<file path="config.mk">
export PLATFORM = ihp-sg13g2
export DESIGN_NAME = sp_bram_cmd_sequencer
export DESIGN_NICKNAME = d
export VERILOG_FILES = /design/src/rtl/sp_bram_cmd_sequencer.sv
export SDC_FILE = /design/constraint.sdc
export NUM_CORES = 1
export LEC_CHECK = 0
export BUFFER_PORTS_ARGS = -buffer_cell sg13g2_buf_2
export CORE_MARGIN = 20
export CORE_UTILIZATION = 47
export DETAILED_ROUTE_END_ITERATION = 6
export GPL_TIMING_DRIVEN = 0
export HOLD_SLACK_MARGIN = 0.03
export PLACE_DENSITY_LB_ADDON = 0.1
export SETUP_SLACK_MARGIN = 0.1
export SLEW_MARGIN = 20
export SYNTH_ARGS = -nofsm -noshare
export SYNTH_HDL_FRONTEND = slang
export SYNTH_SLANG_ARGS = --single-unit
</file>
<file path="constraint.sdc">
create_clock -name clk -period 1.31 [get_ports clk]
set_input_delay 0.131 -clock clk [delete_from_list [all_inputs] [get_ports clk]]
set_output_delay 0.131 -clock clk [all_outputs]
set_load 0.005 [all_outputs]
</file>
<file path="src/rtl/sp_bram_cmd_sequencer.sv">
// Command-mailbox sequencer for the SP BRAM shared with the PS host: polls CMD,
// fetches the job descriptor, runs the systolic array and posts STATUS back.
module sp_bram_cmd_sequencer #(
   parameter int RD_LATENCY     = 2,
   parameter int POLL_INTERVAL  = 16,
   parameter int TIMEOUT_CYCLES = 1048576,
   parameter int ADDR_WIDTH     = 32
) (
   input  logic                  clk,
   input  logic                  rst_n,
   output logic [ADDR_WIDTH-1:0] addr_sp_bram,
   output logic                  enable_sp_bram,
   output logic [3:0]            w_enable_sp_bram,
   output logic [31:0]           data_in_sp_bram,
   input  logic [31:0]           data_out_sp_bram,
   output logic                  array_start,
   input  logic                  array_done,
   output logic [31:0]           cfg_len,
   output logic [31:0]           cfg_act_base,
   output logic [31:0]           cfg_wgt_base,
   output logic [31:0]           cfg_out_base,
   output logic                  busy,
   output logic [5:0]            DEBUG_state
);

   typedef enum logic [2:0] {
      ST_IDLE      = 3'd0,
      ST_POLL_WAIT = 3'd1,
      ST_FETCH     = 3'd2,
      ST_LAUNCH    = 3'd3,
      ST_RUN       = 3'd4,
      ST_WR_STATUS = 3'd5,
      ST_CLR_CMD   = 3'd6
   } state_t;

   localparam logic [31:0]           POLL_LAST   = 32'(POLL_INTERVAL);
   localparam logic [7:0]            LAT_LAST    = 8'(RD_LATENCY - 1);
   localparam logic [7:0]            FETCH_LAST  = 8'(RD_LATENCY + 2);
   localparam logic [31:0]           TIMEOUT_W   = 32'(TIMEOUT_CYCLES);
   localparam logic [ADDR_WIDTH-1:0] ADDR_CMD    = '0;
   localparam logic [ADDR_WIDTH-1:0] ADDR_LEN    = ADDR_WIDTH'(4);
   localparam logic [ADDR_WIDTH-1:0] ADDR_STATUS = ADDR_WIDTH'(20);

   state_t      state_reg, state_next;
   logic [31:0] poll_cnt_reg, poll_cnt_next;
   logic [7:0]  step_cnt_reg, step_cnt_next;
   logic [31:0] run_cnt_reg, run_cnt_next;
   logic        done_reg, done_next;
   logic        timeout_reg, timeout_next;
   logic [31:0] run_cnt_inc;
   logic [7:0]  fetch_word;
   logic [23:0] status_cnt;

   always_ff @(posedge clk or negedge rst_n) begin
      if (!rst_n) begin
         state_reg    <= ST_IDLE;
         poll_cnt_reg <= '0;
         step_cnt_reg <= '0;
         run_cnt_reg  <= '0;
         done_reg     <= 1'b0;
         timeout_reg  <= 1'b0;
      end else begin
         state_reg    <= state_next;
         poll_cnt_reg <= poll_cnt_next;
         step_cnt_reg <= step_cnt_next;
         run_cnt_reg  <= run_cnt_next;
         done_reg     <= done_next;
         timeout_reg  <= timeout_next;
      end
   end

   // Descriptor word gi+1 was issued at FETCH step gi-1, so it lands at step gi+RD_LATENCY-1.
   for (genvar gi = 0; gi < 4; gi++) begin : g_cfg
      logic [31:0] word_reg;
      always_ff @(posedge clk or negedge rst_n) begin
         if (!rst_n)
            word_reg <= '0;
         else if (state_reg == ST_FETCH && step_cnt_reg == 8'(RD_LATENCY - 1 + gi))
            word_reg <= data_out_sp_bram;
      end
   end

   assign cfg_len      = g_cfg[0].word_reg;
   assign cfg_act_base = g_cfg[1].word_reg;
   assign cfg_wgt_base = g_cfg[2].word_reg;
   assign cfg_out_base = g_cfg[3].word_reg;

   assign busy        = !(state_reg == ST_IDLE || state_reg == ST_POLL_WAIT);
   assign DEBUG_state = {3'b000, state_reg};

   always_comb begin
      state_next       = state_reg;
      poll_cnt_next    = poll_cnt_reg;
      step_cnt_next    = step_cnt_reg;
      run_cnt_next     = run_cnt_reg;
      done_next        = done_reg;
      timeout_next     = timeout_reg;
      addr_sp_bram     = '0;
      enable_sp_bram   = 1'b0;
      w_enable_sp_bram = 4'h0;
      data_in_sp_bram  = '0;
      array_start      = 1'b0;
      run_cnt_inc      = run_cnt_reg + 32'd1;
      fetch_word       = step_cnt_reg + 8'd2;
      status_cnt       = (run_cnt_reg > 32'h00FF_FFFF) ? 24'hFF_FFFF : run_cnt_reg[23:0];

      case (state_reg)
         ST_IDLE: begin
            if (poll_cnt_reg >= POLL_LAST) begin
               enable_sp_bram = 1'b1;
               addr_sp_bram   = ADDR_CMD;
               poll_cnt_next  = '0;
               step_cnt_next  = '0;
               state_next     = ST_POLL_WAIT;
            end else begin
               poll_cnt_next = poll_cnt_reg + 32'd1;
            end
         end
         ST_POLL_WAIT: begin
            if (step_cnt_reg >= LAT_LAST) begin
               step_cnt_next = '0;
               // Word 1 is requested on the start-bit cycle so FETCH spans 4+RD_LATENCY-1 cycles.
               if (data_out_sp_bram[0]) begin
                  enable_sp_bram = 1'b1;
                  addr_sp_bram   = ADDR_LEN;
                  state_next     = ST_FETCH;
               end else begin
                  state_next = ST_IDLE;
               end
            end else begin
               step_cnt_next = step_cnt_reg + 8'd1;
            end
         end
         ST_FETCH: begin
            if (step_cnt_reg < 8'd3) begin
               enable_sp_bram = 1'b1;
               addr_sp_bram   = ADDR_WIDTH'({fetch_word, 2'b00});
            end
            if (step_cnt_reg >= FETCH_LAST) begin
               step_cnt_next = '0;
               run_cnt_next  = '0;
               if (cfg_len == 32'd0) begin
                  done_next    = 1'b1;
                  timeout_next = 1'b0;
                  state_next   = ST_WR_STATUS;
               end else begin
                  state_next = ST_LAUNCH;
               end
            end else begin
               step_cnt_next = step_cnt_reg + 8'd1;
            end
         end
         ST_LAUNCH: begin
            array_start  = 1'b1;
            run_cnt_next = '0;
            done_next    = 1'b0;
            timeout_next = 1'b0;
            state_next   = ST_RUN;
         end
         ST_RUN: begin
            run_cnt_next = run_cnt_inc;
            if (array_done) begin
               done_next  = 1'b1;
               state_next = ST_WR_STATUS;
            end else if (run_cnt_inc >= TIMEOUT_W) begin
               timeout_next = 1'b1;
               state_next   = ST_WR_STATUS;
            end
         end
         ST_WR_STATUS: begin
            enable_sp_bram   = 1'b1;
            w_enable_sp_bram = 4'hF;
            addr_sp_bram     = ADDR_STATUS;
            data_in_sp_bram  = {status_cnt, 6'b0, timeout_reg, done_reg};
            state_next       = ST_CLR_CMD;
         end
         ST_CLR_CMD: begin
            enable_sp_bram   = 1'b1;
            w_enable_sp_bram = 4'hF;
            addr_sp_bram     = ADDR_CMD;
            data_in_sp_bram  = '0;
            poll_cnt_next    = '0;
            state_next       = ST_IDLE;
         end
         default: state_next = ST_IDLE;
      endcase
   end

endmodule

</file>
<file path="ihp-sg13g2_excerpts/config.mk">
# Some lines of ihp-sg13g2/config.mk
# A value set with ?= is a default, which the design's own settings replace.
export DONT_USE_CELLS += \
sg13g2_lgcp_1 \
sg13g2_sighold \
sg13g2_slgcp_1 \
sg13g2_dfrbp_2
export IO_PLACER_V ?= Metal2
export IO_PLACER_H ?= Metal3
export MIN_ROUTING_LAYER    ?= Metal2
export MAX_ROUTING_LAYER    ?= Metal5
</file>
<file path="ihp-sg13g2_excerpts/tech.lef">
# Some lines of ihp-sg13g2/lef/sg13g2_tech.lef
LAYER Metal2
  TYPE ROUTING ;
  DIRECTION VERTICAL ;
  PITCH 0.48 ;
  WIDTH 0.20 ;
END Metal2
LAYER Metal3
  TYPE ROUTING ;
  DIRECTION HORIZONTAL ;
  PITCH 0.42 ;
  WIDTH 0.20 ;
END Metal3
LAYER Metal4
  TYPE ROUTING ;
  DIRECTION VERTICAL ;
  PITCH 0.48 ;
  WIDTH 0.20 ;
END Metal4
LAYER Metal5
  TYPE ROUTING ;
  DIRECTION HORIZONTAL ;
  PITCH 0.42 ;
  WIDTH 0.20 ;
END Metal5
# Some lines of ihp-sg13g2/lef/sg13g2_stdcell.lef
SITE CoreSite
  CLASS CORE ;
  SIZE 0.48 BY 3.78 ;
END CoreSite
</file>
<file path="ihp-sg13g2_excerpts/setRC.tcl">
# Some lines of ihp-sg13g2/setRC.tcl
# Resistance in kohm and capacitance in pF, per um of wire. Final timing uses extracted values instead.
set_layer_rc -layer Metal2 -resistance 2.53519E-03 -capacitance 1.69121E-04
set_layer_rc -layer Metal3 -resistance 1.54329E-03 -capacitance 1.82832E-04
set_layer_rc -layer Metal4 -resistance 6.31424E-04 -capacitance 1.66454E-04
set_layer_rc -layer Metal5 -resistance 6.84051E-04 -capacitance 8.57431E-05
set_wire_rc -signal -resistance 2.07259E-03 -capacitance 1.73072E-04
set_wire_rc -clock -resistance 2.48603E-03 -capacitance 1.44812E-04
</file>
<file path="ihp-sg13g2_excerpts/cells.lib">
/* Parts of the Liberty data used for synthesis and timing (excerpt, values as in the source).
   Cells: for some kinds of gate, the type with the most total area after synthesis of the first
   run. Some cells of the worst setup path after synthesis of the first run are included. Some of
   that path's arcs have their delay table, in full. Other cells, attributes and tables are omitted.
   */
/* ihp-sg13g2/lib/sg13g2_stdcell_typ_1p20V_25C.lib */
library (sg13g2_stdcell_typ_1p20V_25C) {
  delay_model : table_lookup;
  capacitive_load_unit (1,pf);
  leakage_power_unit : "1pW";
  time_unit : "1ns";
  voltage_unit : "1V";
  nom_temperature : 25;
  nom_voltage : 1.2;
  operating_conditions (sg13g2_stdcell_typ_1p20V_25C) {
    process : 1;
    temperature : 25;
    voltage : 1.2;
  }
  lu_table_template (TIMING_DELAY_7x7ds1) {
    variable_1 : input_net_transition;
    variable_2 : total_output_net_capacitance;
  }
  cell (sg13g2_a21oi_1) {
    area : 9.072;
    cell_leakage_power : 114.477;
    pin (Y) {
      direction : "output";
      function : "!((A1*A2)+B1)";
    }
    pin (A1) {
      direction : "input";
      capacitance : 0.00301392;
    }
    pin (A2) {
      direction : "input";
      capacitance : 0.00304949;
    }
    pin (B1) {
      direction : "input";
      capacitance : 0.00287829;
    }
  }
  cell (sg13g2_buf_1) {
    area : 7.2576;
    cell_leakage_power : 110.317;
    pin (X) {
      direction : "output";
      function : "A";
    }
    pin (A) {
      direction : "input";
      capacitance : 0.00226339;
    }
  }
  cell (sg13g2_dfrbpq_1) {
    area : 48.9888;
    cell_leakage_power : 510.516;
    pin (Q) {
      direction : "output";
      function : "IQ";
      timing () {
        related_pin : "CLK";
        timing_sense : non_unate;
        timing_type : rising_edge;
        cell_rise (TIMING_DELAY_7x7ds1) {
          index_1 ("0.0186, 0.0966, 0.174, 0.3294, 0.6408, 1.263, 2.5074");
          index_2 ("0.001, 0.0234, 0.039, 0.0648, 0.108, 0.18, 0.3");
          values ( \
            "0.156312, 0.221556, 0.264872, 0.336742, 0.456284, 0.655461, 0.98727", \
            "0.193883, 0.259702, 0.303134, 0.374646, 0.494267, 0.693571, 1.02603", \
            "0.219552, 0.28525, 0.328671, 0.400172, 0.519756, 0.718981, 1.05283", \
            "0.258003, 0.323679, 0.367198, 0.438686, 0.558207, 0.75734, 1.0894", \
            "0.313349, 0.378983, 0.422406, 0.494019, 0.613563, 0.812697, 1.14462", \
            "0.389671, 0.455303, 0.498808, 0.570266, 0.689911, 0.889149, 1.22102", \
            "0.492522, 0.55849, 0.601935, 0.673454, 0.793027, 0.992345, 1.32417" \
          );
        }
      }
    }
    pin (CLK) {
      direction : "input";
      capacitance : 0.00276968;
    }
    pin (D) {
      direction : "input";
      capacitance : 0.00141962;
    }
    pin (RESET_B) {
      direction : "input";
      capacitance : 0.00508666;
    }
    ff (IQ,IQN) {
      clear : "RESET_B'";
      clocked_on : "CLK";
      next_state : "D";
    }
  }
  cell (sg13g2_mux2_1) {
    area : 18.144;
    cell_leakage_power : 246.339;
    pin (X) {
      direction : "output";
      function : "(!S*A0)+(S*A1)";
    }
    pin (A0) {
      direction : "input";
      capacitance : 0.00278055;
    }
    pin (A1) {
      direction : "input";
      capacitance : 0.00288461;
    }
    pin (S) {
      direction : "input";
      capacitance : 0.00505031;
    }
  }
  cell (sg13g2_nand4_1) {
    area : 10.8864;
    pin (Y) {
      direction : "output";
      function : "!(A*B*C*D)";
      timing () {
        related_pin : "A";
        timing_sense : negative_unate;
        timing_type : combinational;
        cell_fall (TIMING_DELAY_7x7ds1) {
          index_1 ("0.0186, 0.0966, 0.174, 0.3294, 0.6408, 1.263, 2.5074");
          index_2 ("0.001, 0.0234, 0.039, 0.0648, 0.108, 0.18, 0.3");
          values ( \
            "0.0571422, 0.23621, 0.358715, 0.560983, 0.899797, 1.46363, 2.40448", \
            "0.0832838, 0.269501, 0.392465, 0.595222, 0.934148, 1.49842, 2.43911", \
            "0.101703, 0.302745, 0.426483, 0.629321, 0.968394, 1.53301, 2.47339", \
            "0.128065, 0.362824, 0.492718, 0.69756, 1.03638, 1.60097, 2.54196", \
            "0.166688, 0.458366, 0.607765, 0.829731, 1.17673, 1.74079, 2.68016", \
            "0.222943, 0.598115, 0.783269, 1.04512, 1.43144, 2.02012, 2.9652", \
            "0.306275, 0.798252, 1.03454, 1.36326, 1.83016, 2.50546, 3.51282" \
          );
        }
      }
    }
    pin (A) {
      direction : "input";
      capacitance : 0.00287103;
    }
    pin (B) {
      direction : "input";
      capacitance : 0.00301034;
    }
    pin (C) {
      direction : "input";
      capacitance : 0.00302907;
    }
    pin (D) {
      direction : "input";
      capacitance : 0.00299934;
    }
  }
  cell (sg13g2_nor4_2) {
    area : 21.7728;
    pin (Y) {
      direction : "output";
      function : "!(A+B+C+D)";
      timing () {
        related_pin : "C";
        timing_sense : negative_unate;
        timing_type : combinational;
        cell_rise (TIMING_DELAY_7x7ds1) {
          index_1 ("0.0186, 0.0966, 0.174, 0.3294, 0.6408, 1.263, 2.5074");
          index_2 ("0.001, 0.0468, 0.078, 0.1296, 0.216, 0.36, 0.6");
          values ( \
            "0.0914896, 0.366506, 0.550948, 0.855455, 1.36546, 2.2153, 3.6316", \
            "0.115165, 0.392629, 0.577629, 0.883228, 1.39341, 2.24354, 3.6603", \
            "0.13108, 0.416917, 0.602156, 0.908036, 1.41844, 2.26848, 3.6865", \
            "0.153907, 0.466131, 0.653109, 0.959166, 1.47017, 2.32141, 3.73868", \
            "0.184139, 0.555214, 0.753106, 1.06475, 1.57717, 2.42881, 3.84633", \
            "0.230443, 0.693614, 0.92144, 1.25852, 1.78741, 2.64101, 4.05772", \
            "0.308915, 0.898428, 1.17894, 1.57503, 2.16212, 3.05847, 4.48963" \
          );
        }
      }
    }
    pin (A) {
      direction : "input";
      capacitance : 0.00575888;
    }
    pin (B) {
      direction : "input";
      capacitance : 0.00571716;
    }
    pin (C) {
      direction : "input";
      capacitance : 0.00567206;
    }
    pin (D) {
      direction : "input";
      capacitance : 0.00553397;
    }
  }
  cell (sg13g2_o21ai_1) {
    area : 9.072;
    cell_leakage_power : 126.64;
    pin (Y) {
      direction : "output";
      function : "!((A1+A2)*B1)";
    }
    pin (A1) {
      direction : "input";
      capacitance : 0.00337155;
    }
    pin (A2) {
      direction : "input";
      capacitance : 0.0033406;
    }
    pin (B1) {
      direction : "input";
      capacitance : 0.00320963;
    }
  }
}
</file>
### Yosys cells after proc, flatten, opt, wreduce, memory -nomap -nowiden

Cells that the tools add are included.

| storage, ports and cells | value |
|---|---|
| register bits after elaboration | 205 |
| output and inout bits | 205 |
| word-level logic and storage cells | 93 |

| cells by class | value |
|---|---|
| add/subtract/negate cells | 4 |
| order comparisons | 6 |
| eq/ne operators | 18 |
| mux-type cells | 38 |
| reduce and logical (&&, ||, !) cells | 17 |

Operators by type and width:

| cell | count |
|---|---|
| case mux 32 bit (3 select lines) | 2 |
| two-way mux 32 bit | 3 |
| adder 32 x 1 -> 32 bit (second input constant) | 2 |
| case mux 32 bit (2 select lines) | 1 |
| >= comparator 32 x 21 -> 1 bit (second input constant) | 1 |
| >= comparator 32 x 5 -> 1 bit (second input constant) | 1 |
| greater-than comparator 32 x 24 -> 1 bit (second input constant) | 1 |
| zero test 32 bit | 1 |
| two-way mux 24 bit | 1 |
| two-way mux 3 bit | 8 |
| two-way mux 8 bit | 3 |
| case mux 8 bit (3 select lines) | 1 |
| case mux 3 bit (6 select lines) | 1 |
| equality test 8 x 2 -> 1 bit (second input constant) | 2 |
| two-way mux 1 bit | 12 |
| two-way mux 10 bit | 1 |
| equality test 3 bit (second input constant) | 3 |
| adder 8 x 1 -> 8 bit (second input constant) | 1 |
| adder 8 x 2 -> 8 bit (second input constant) | 1 |
| equality test 8 x 1 -> 1 bit (second input constant) | 1 |
| equality test 8 x 3 -> 1 bit (second input constant) | 1 |
| >= comparator 8 x 1 -> 1 bit (second input constant) | 1 |
| >= comparator 8 x 3 -> 1 bit (second input constant) | 1 |
| < comparator 8 x 2 -> 1 bit (second input constant) | 1 |
| 19 further kinds | 32 |

### Depth between registers and ports, before layout

Gate-level depths: netlist of the first run.

| depth | value |
|---|---|
| depth in word-level cells | 5 |
| depth in mapped cells | 8 |
| depth with buffers taken out | 5 |

### Worst setup path after synthesis of the first run

No wires, ideal clock.

| timing | value |
|---|---|
| path kind | register to register |
| start point | register run_cnt_reg[0] |
| end point | register run_cnt_reg[27] |
| setup time | 118 ps |
| arrival time | 1200 ps |
| required time | 1192 ps |
| slack | -8 ps |
| cell stages (with the launch flop) | 9 |
| buffers on the path | 3 |
| cells stage by stage | dfrbpq_1 > buf_8 > nand4_1 > nor4_2 > and2_1 > buf_2 > buf_8 > nand4_1 > mux2_1 |

| between the ends | value |
|---|---|
| word-level cells in the longest chain between the ends | 2 |

RTL lines:

| what | RTL line | source |
|---|---|---|
| start, declared | 47 | `logic [31:0] run_cnt_reg, run_cnt_next;` |
| start signal, assigned | 66 | `run_cnt_reg <= run_cnt_next;` |
| adder 32 x 1 -> 32 bit | 103 | `run_cnt_inc = run_cnt_reg + 32'd1;` |
| case mux 32 bit (3 select lines) | 107 | `case (state_reg)` |

Every way passes these cells.
A chain may end at the register's enable or synchronous reset.

### Worst setup path after layout of the first run

| timing | value |
|---|---|
| start point | register run_cnt_reg[0] |
| end point | register run_cnt_reg[31] |

The elaborated chain is that of the path after synthesis.

### Use of the excerpt's cells after synthesis of the first run

Cells by type:

| library cell | count | total area (µm²) |
|---|---|---|
| dfrbpq_1 | 173 | 8475.1 |
| mux2_1 | 135 | 2449.4 |
| buf_1 | 68 | 493.5 |
| a21oi_1 | 47 | 426.4 |
| o21ai_1 | 26 | 235.9 |
| nand4_1 | 16 | 174.2 |
| nor4_2 | 1 | 21.8 |
| other types (22) | 221 | 2012.0 |
| all cells | 687 | 14288.2 |

### Slew, load and delay along the worst setup path after synthesis of the first run

No wires, ideal clock.

| start of the path | value |
|---|---|
| path kind | register to register |
| clock arrival at the launching flip-flop | 0.0000 ns |

Arc by arc:

| library cell | arc | edges | slew at the input (ns) | load capacitance (pF) | arc delay (ns) |
|---|---|---|---|---|---|
| dfrbpq_1 | CLK to Q | rise to rise | 0.0000 | 0.0087 | 0.1698 |
| buf_8 | A to X | rise to rise | 0.0467 | 0.0233 | 0.0783 |
| nand4_1 | A to Y | rise to fall | 0.0264 | 0.0117 | 0.1454 |
| nor4_2 | C to Y | fall to rise | 0.1656 | 0.0195 | 0.2443 |
| and2_1 | A to X | rise to rise | 0.2315 | 0.0027 | 0.1360 |
| buf_2 | A to X | rise to rise | 0.0329 | 0.0169 | 0.0874 |
| buf_8 | A to X | rise to rise | 0.0464 | 0.0306 | 0.0810 |
| nand4_1 | B to Y | rise to fall | 0.0298 | 0.0050 | 0.1069 |
| mux2_1 | S to X | fall to rise | 0.1003 | 0.0014 | 0.1511 |

| end of the path | value |
|---|---|
| arrival time | 1.2002 ns |
| required time | 1.1919 ns |
| slack | -0.0083 ns |

==> impl_metrics.py, run 1 <==
metrics = {
    "critical_path": {
        "critical_path_class": "flop to flop",
        "slowest_stage": "nor4_2",
        "critPathCaptureType": "flop",
        "crit_path_end": "run_cnt_reg[31]",
        "path_depth": 10,
        "crit_arrival_ps": 1840,
        "crit_start": "run_cnt_reg[0]",
        "cpPeakStageDelay_ps": 240,
        "crit_fanout": 5,
        "worstReg2RegStart": "run_cnt_reg[0]",
        "reg2reg_to": "run_cnt_reg[31]",
        "reg2reg_setup_slack_ps": -300,
        "worst-path-buf-inv": 5,
        "cp_top_family": "simple AND/OR/NAND/NOR gates",
        "critical_path_required_ps": 1540,
        "start_kind": "flop",
        "path_cells": "buf_8 -> nand4_1 -> nor4_2 -> buf_1 -> buf_2 -> buf_8 -> buf_16 -> nand4_1 -> nand3b_1 -> o21ai_1",
        "reg2regPathDepth": 10,
    },
    "logic_synthesis": {
        "ys_seq_area_share_pct": 59.3,
        "ys_ff_latch": 173,
        "synth_cell_types": 29,
        "synth_area_sq_um": 14300,
        "yosys_warnings": 1,
        "synth_area_per_cell_sq_um": 20.8,
        "syn_inst": 687,
        "synth_ff_type": "dfrbpq_1",
    },
    "final_layout": {
        "most-common-layout-cells": "buf_2 (231), dfrbpq_1 (160), mux2_1 (135), buf_1 (126), buf_8 (87)",
        "fillers": 1060,
        "nNetsFinal": 1214,
        "drive_gt1_share_pct": 39.5,
        "syn_to_final_growth_pct": 59.0,
        "multi_input_area_sq_um": 5290,
        "area.sequential_sq_um": 8500,
        "design_area_sq_um": 22700,
        "diodes": 0,
        "finalCoreUtilization_pct": 76.9,
        "final_common_cell": "buf_2",
    },
    "cts": {
        "clkTransAtPathRegs_ps": 30,
        "cts_tree": "built",
        "clock-sinks": 173,
        "cts_root_buf": "buf_8",
        "cts.path.max_buffers": 3,
        "insertion_delay_ps": 370,
        "cts.htree.levels": 5,
        "cts_buffers": 49,
    },
    "global_routing": {
        "grt_pass1_wl_um": 57900,
        "grt_pass1_vias": 7348,
        "grt_max_degree": 17,
        "antenna_found_initial": 0,
        "gr-usage-all-layers_pct": 11.3,
        "grt.overflow.total": 0,
    },
    "timing": {
        "whs_ps": 303,
        "fin_crit_sh_pct": 123,
        "drv_slew": 0,
        "finalSetupViolCount": 199,
        "hold_viol": 0,
        "fin_crit_ps": 1610,
        "drv_fanout": 1,
        "fin_skew_ps": 7.96,
        "relSlewSlack_pct": 88.9,
        "setup_tns_ps": -27920,
        "fmax_mhz": 621,
        "rsz0062_at_grt": "yes",
        "fin_ws_ps": -301,
        "worst_pin_slew_ps": 278,
    },
    "floorplanning": {
        "dieHeight_um": 214,
        "num_tap_cells": 0,
        "core_sq_um": 29600,
        "dieArea_sq_um": 46000,
        "initial_utilization_pct": 48.3,
        "die_w_um": 214,
        "pin_count": 240,
        "rows": 45,
    },
    "detailed_routing": {
        "wire_per_inst_um": 34.9,
        "routed_wl_um": 41600,
        "metal3_length_um": 17900,
        "wl_metal4_um": 1890,
        "viasPerCell": 6.11,
        "first_iter_violations": 393,
        "firstDrtPassIters": 5,
        "num_vias": 7265,
        "wl_metal2_um": 21800,
        "ant_nets": 0,
        "route.detailed.drc": 0,
    },
    "power": {
        "p_leak_nw": 699,
        "peakVddDrop_mv": 11.8,
        "total_power_mw": 22.5,
        "power_density_nw_per_um2": 991,
    },
    "run_status": {
        "run_status": "finished, violations left",
        "violations": "max-fanout violations, negative setup slack",
    },
    "placed_design": {
        "gp_congestion": 0.597,
        "postPlaceCellArea_sq_um": 16800,
        "portBuffers": 201,
        "detailed_place_hpwl_um": 27600,
    },
    "flow_run": {
        "maxCapViolations": 0,
    },
    "min_path": {
        "hold_path.class": "flop to flop",
    },
}
synth_stat cells, drive strengths merged, types with 5 or more instances:
master / instances / area (sq um)
a22oi: 5 / 54.2
nand3: 20 / 181
a21o: 9 / 114
nor2: 31 / 225
dfrbpq: 173 / 8480
inv: 37 / 201
xnor2: 10 / 145
a21oi: 47 / 426
and2: 8 / 72.6
nor3: 12 / 109
buf: 87 / 717
o21ai: 26 / 236
mux2: 135 / 2450
nor2b: 7 / 63.5
nand4: 16 / 174
nand2: 24 / 174
nor4: 17 / 196
how the worst min path moves through the flow:
stage / startpoint / to / slack [ps] / cells past startpoint
3_3_place_gp: run_cnt_reg[19] / run_cnt_reg[19] / 290 / 2
2_1_floorplan: rst_n / cfg_act_base[0] / 230 / 0
3_5_place_dp: run_cnt_reg[7] / run_cnt_reg[7] / 300 / 2
6_report: run_cnt_reg[19] / run_cnt_reg[19] / 300 / 2
4_1_cts: rst_n / step_cnt_reg[0] / 310 / 3
5_1_grt: data_out_sp_bram[7] / cfg_out_base[7] / 320 / 3
layout make-up:
cell class / count / area share (%)
multi-input combinational: 389 / 23.3
clock inverter: 13 / 0.311
tie: 38 / 1.21
buffer: 87 / 6.64
timing repair buffer: 404 / 23.6
inverter: 37 / 0.950
clock buffer: 49 / 6.62
sequential: 173 / 37.4
through the flow:
stage / cells / setup WS [ps]
detailed placement: 985 / -562
global route: 1190 / -389
global placement: 925 / -1150
CTS: 1165 / -223
finish: 1190 / -301
floorplan: 724 / 21.0
power breakdown:
part	total [mW]	switching (mW)	internal (mW)
Sequential	11.0	0.961	10.1
Combinational	6.04	2.41	3.63
Clock	5.44	1.79	3.65
tightest hold or removal path: cells and delay by family, from the launching register on:
kind             cells  cell delay (ps)
flip-flops           1              200
AND/OR/NAND/NOR      1               40
AO/OA/AOI/OAI        1               30
timing repair:
action,CTS,global route
hold buffers,33,0
hold endpoints to repair,131,0
endpoints found under the setup margin,204,206
pin swaps,44,28
resized for setup,281,87
setup buffers,85,25
logic make-up (layout without fill, tap and decap cells):
logic type | after synthesis | in the layout | share of synthesized area [%]
DFF | 173 | 173 | 59.3
and+or+nand+nor | 152 | 152 | 9.73
muxes | 135 | 135 | 17.1
buffers and inverters | 124 | 590 | 6.43
AOI/OAI and AO/OA | 91 | 91 | 6.22
xor gates and xnor gates | 11 | 11 | 1.12
other | 1 | 38 | 0.0508
per-layer routing:
metal / share of wire [%] / GRT usage, %
Metal4: 4.5 / 0.602
Metal2: 52 / 28.3
Metal5: 0 / 0
Metal3: 43 / 17.5
(Power assumes the default switching activity.)
==> run 2: changes to the inputs <==
- SKIP_CTS_REPAIR_TIMING: unset -> 1
==> impl_metrics.py, run 2 (synthesized netlist as in run 1, its figures left out) <==
metrics = {
    "run_status": {
        "run_status": "finished, violations left",
        "violations": "max-fanout violations, negative setup slack",
    },
    "timing": {
        "setup_tns_ps": -13740,
        "fmax_mhz": 641,
        "relSlewSlack_pct": 87.2,
        "drv_slew": 0,
        "fin_crit_ps": 1560,
        "fin_crit_sh_pct": 119,
        "fin_skew_ps": 10.5,
        "worst_pin_slew_ps": 320,
        "drv_fanout": 1,
        "rsz0062_at_grt": "yes",
        "fin_ws_ps": -250,
        "finalSetupViolCount": 152,
        "whs_ps": 284,
        "hold_viol": 0,
    },
    "detailed_routing": {
        "viasPerCell": 5.91,
        "routed_wl_um": 37600,
        "wl_metal2_um": 19500,
        "route.detailed.drc": 0,
        "wire_per_inst_um": 32.4,
        "wl_metal4_um": 1130,
        "metal3_length_um": 16900,
        "ant_nets": 0,
        "num_vias": 6852,
        "firstDrtPassIters": 5,
        "first_iter_violations": 372,
        "highest-signal-layer": "Metal5",
    },
    "placed_design": {
        "gp_congestion": 0.597,
        "dp_cells": 985,
        "postPlaceCellArea_sq_um": 16800,
        "dpl_worst_slack_ps": -562,
        "detailed_place_hpwl_um": 27600,
        "portBuffers": 201,
    },
    "critical_path": {
        "crit_fanout": 5,
        "critPathCaptureType": "primary output",
        "cpPeakStageDelay_ps": 190,
        "worst-path-buf-inv": 5,
        "crit_arrival_ps": 1430,
        "slowest_stage": "dfrbpq_2",
        "critical_path_class": "flop to primary output",
        "cp_top_family": "simple AND/OR/NAND/NOR gates",
        "path_cells": "buf_8 -> nand2b_2 -> nor3_2 -> nor2b_2 -> nand2_2 -> buf_8 -> buf_16 -> buf_16 -> nand2_2 -> buf_2",
        "critical_path_required_ps": 1180,
        "start_kind": "flop",
    },
    "cts": {
        "cts.htree.levels": 5,
        "cts.path.max_buffers": 3,
        "clock-sinks": 173,
        "cts_root_buf": "buf_8",
        "cts_tree": "built",
        "clkTransAtPathRegs_ps": 30,
        "insertion_delay_ps": 370,
        "cts_buffers": 49,
    },
    "floorplanning": {
        "pin_count": 240,
        "initial_utilization_pct": 48.3,
        "num_tap_cells": 0,
        "die_w_um": 214,
        "core_sq_um": 29600,
        "dieArea_sq_um": 46000,
        "dieHeight_um": 214,
        "rows": 45,
    },
    "flow_run": {
        "maxCapViolations": 0,
    },
    "final_layout": {
        "nNetsFinal": 1183,
        "syn_to_final_growth_pct": 48.0,
        "final_common_cell": "buf_2",
        "fin_cells": 1159,
        "finalCoreUtilization_pct": 71.5,
        "drive_gt1_share_pct": 34.9,
        "fillers": 1240,
        "most-common-layout-cells": "buf_2 (215), dfrbpq_1 (160), buf_1 (140), mux2_1 (135), buf_8 (71)",
        "diodes": 0,
        "design_area_sq_um": 21100,
    },
    "global_routing": {
        "antenna_found_initial": 0,
        "grt.overflow.total": 0,
        "gr-usage-all-layers_pct": 10.0,
        "grt_pass1_vias": 6693,
        "grt_pass1_wl_um": 51400,
        "grt_max_degree": 17,
    },
    "power": {
        "total_power_mw": 21.6,
        "p_leak_nw": 736,
        "power_density_nw_per_um2": 1020,
        "peakVddDrop_mv": 18.0,
    },
    "min_path": {
        "hold_path.class": "input pin to asynchronous set/reset pin",
    },
}
[run 2: layout make-up]
cell class | instances | area, sq um | share of cell area [%]
plain buffers | 87 | 1150 | 5.44
clock buffers | 49 | 1500 | 7.11
clock inverters | 13 | 70.8 | 0.335
inverters | 37 | 207 | 0.978
multi-input cells | 389 | 5200 | 24.6
flip-flops and latches | 173 | 8500 | 40.2
tie cells | 38 | 276 | 1.30
repair buffers | 373 | 4240 | 20.0
[run 2: path summary, 6_finish.rpt]
path                             startpoint               end  slack, ps  depth (start not counted)
max                            state_reg[1]   addr_sp_bram[4]       -250                         10
min                                   rst_n  cfg_wgt_base[30]        280                          3
max reg2reg                    state_reg[1]  cfg_act_base[28]       -220                         13
min reg2reg                cfg_out_base[11]  cfg_out_base[11]        310                          1
max in group asynchronous             rst_n       cfg_len[13]        420                          5
min in group clk           cfg_out_base[11]  cfg_out_base[11]        310                          1
[run 2: metal layers]
| layer | track usage [%] | vias to the layer above |
|---|---|---|
| Metal2 | 24.0 | 3260 |
| Metal1 | - | 3401 |
| Metal5 | 0 | - |
| Metal4 | 0.330 | 2 |
| Metal3 | 16.5 | 189 |
[run 2: worst min-delay path, stage by stage]
cell and delay [ps]:
buf_2 50, buf_1 170, buf_1 180
[run 2: where the power goes]
part	internal (mW)	switching (mW)	total, mW
Clock	3.65	1.75	5.40
Sequential	10.1	0.923	11.0
Combinational	3.09	2.12	5.21
Total	16.8	4.80	21.6
==> run 3: changes to the inputs <==
- CORE_UTILIZATION: 47 -> 45
- CTS_CLUSTER_SIZE: unset -> 6
- GPL_ROUTABILITY_DRIVEN: unset -> 0
==> impl_metrics.py, run 3 (synthesized netlist as in run 1, its figures left out) <==
metrics = {
    "floorplanning": {
        "dieHeight_um": 218,
        "die_w_um": 218,
        "num_tap_cells": 0,
        "initial_utilization_pct": 46.3,
        "dieArea_sq_um": 47600,
        "rows": 46,
        "core_sq_um": 30900,
        "pin_count": 240,
    },
    "final_layout": {
        "nNetsFinal": 1191,
        "final_common_cell": "buf_2",
        "fillers": 1318,
        "most-common-layout-cells": "buf_2 (223), dfrbpq_1 (161), buf_1 (140), mux2_1 (135), buf_8 (68)",
        "diodes": 0,
        "drive_gt1_share_pct": 35.8,
        "syn_to_final_growth_pct": 50.8,
    },
    "detailed_routing": {
        "first_iter_violations": 290,
        "wl_metal2_um": 19600,
        "num_vias": 6838,
        "viasPerCell": 5.86,
        "route.detailed.drc": 0,
        "wire_per_inst_um": 32.8,
        "ant_nets": 0,
        "highest-signal-layer": "Metal5",
        "routed_wl_um": 38300,
        "metal3_length_um": 16900,
        "firstDrtPassIters": 4,
        "wl_metal4_um": 1750,
    },
    "flow_run": {
        "maxCapViolations": 0,
    },
    "timing": {
        "fin_crit_sh_pct": 124,
        "fin_crit_ps": 1620,
        "rsz0062_at_grt": "yes",
        "drv_slew": 0,
        "fin_skew_ps": 15.9,
        "fin_ws_ps": -309,
        "worst_pin_slew_ps": 283,
        "whs_ps": 36.6,
        "fmax_mhz": 618,
        "hold_viol": 0,
        "drv_fanout": 1,
        "relSlewSlack_pct": 88.7,
        "finalSetupViolCount": 131,
    },
    "cts": {
        "cts_root_buf": "buf_8",
        "insertion_delay_ps": 380,
        "cts.htree.levels": 5,
        "cts_buffers": 49,
        "cts.path.max_buffers": 3,
        "clock-sinks": 173,
        "cts_tree": "built",
        "clkTransAtPathRegs_ps": 30,
    },
    "global_routing": {
        "antenna_found_initial": 0,
        "grt_pass1_vias": 6775,
        "grt_max_degree": 17,
        "grt.overflow.total": 0,
        "grt_pass1_wl_um": 52500,
        "gr-usage-all-layers_pct": 9.75,
    },
    "power": {
        "p_switching_mw": 4.82,
        "p_int_mw": 16.9,
        "peakVddDrop_mv": 10.6,
        "total_power_mw": 21.7,
        "p_leak_nw": 807,
        "p_clk_share_pct": 24.8,
        "power_frac_seq_pct": 50.5,
        "combinationalPowerShare_pct": 24.7,
        "swShare_pct": 22.2,
        "power_density_nw_per_um2": 1010,
    },
    "critical_path": {
        "critical_path_required_ps": 1180,
        "critical_path_class": "flop to primary output",
        "reg2reg_to": "run_cnt_reg[27]",
        "path_cells": "buf_8 -> nand2b_2 -> nor3_2 -> buf_1 -> buf_1 -> buf_1 -> buf_1 -> buf_2 -> buf_1 -> a21oi_2 -> nand2b_2 -> buf_2",
        "crit_arrival_ps": 1490,
        "worstReg2RegStart": "run_cnt_reg[0]",
        "crit_fanout": 4,
        "crit_top_cell": "buf_1",
        "start_kind": "flop",
        "critPathCaptureType": "primary output",
        "slowest_stage": "dfrbpq_2",
        "reg2reg_setup_slack_ps": -190,
        "reg2regPathDepth": 11,
        "cpPeakStageDelay_ps": 200,
    },
    "run_status": {
        "run_status": "finished, violations left",
        "violations": "max-fanout violations, negative setup slack",
    },
    "placed_design": {
        "portBuffers": 201,
        "detailed_place_hpwl_um": 28000,
    },
    "min_path": {
        "hold_path_end": "done_reg",
        "hold_depth": 3,
        "hold_path.class": "input pin to flop",
        "hold_start": "array_done",
    },
}
## run 3: per-stage QoR
step	utilization [%]	area (sq um)	std cells	worst slack [ps]	TNS, ps
after global placement	53.1	16400	925	-1150	-210830
after CTS	59.6	18400	1046	-844	-73750
final	69.8	21500	1167	-309	-12410
after detailed placement	54.5	16800	984	-501	-62490
after floorplan	-	14600	724	21.0	0
after global routing	69.8	21500	1167	-398	-20890
## run 3: final cells by class
type	count	area, sq um	share of cell area [%]
clock inverter	13	70.8	0.328
tie	38	276	1.28
buffer	87	1340	6.21
timing repair buffer	381	4400	20.4
sequential	173	8500	39.4
inverter	37	230	1.07
multi-input combinational	389	5230	24.3
clock buffer	49	1500	6.98
## run 3: worst max-delay path: cells and delay by family (launching register included)
kind | cells | cell delay, ps
AO/OA/AOI/OAI | 1 | 60
AND/OR/NAND/NOR | 3 | 210
buffers and inverters | 8 | 660
flip-flops | 1 | 200
## run 3: power by group through the flow
stage / registers, mW / logic (mW) / clock network [mW]
5_1_grt: 11.2 / 5.79 / 5.67
3_5_place_dp: 11.0 / 4.45 / 0
3_3_place_gp: 11.0 / 4.31 / 0
6_report: 11.0 / 5.37 / 5.38
2_1_floorplan: 10.8 / 2.02 / 0
4_1_cts: 11.0 / 4.44 / 5.43
## run 3: routing by layer
metal	GRT usage [%]	up-vias
Metal5	0	-
Metal4	0.415	5
Metal1	-	3417
Metal3	16.1	227
Metal2	23.2	3189
## run 3: worst max-delay path by stage
stage	startpoint	to	slack [ps]	cells past startpoint
CTS	state_reg[0]	data_in_sp_bram[25]	-840	10
global placement	rst_n	cfg_out_base[4]	-1150	1
detailed placement	state_reg[1]	cfg_wgt_base[16]	-500	10
finish	state_reg[1]	enable_sp_bram	-310	12
global route	state_reg[2]	enable_sp_bram	-400	11
floorplan	run_cnt_reg[0]	run_cnt_reg[27]	20	8
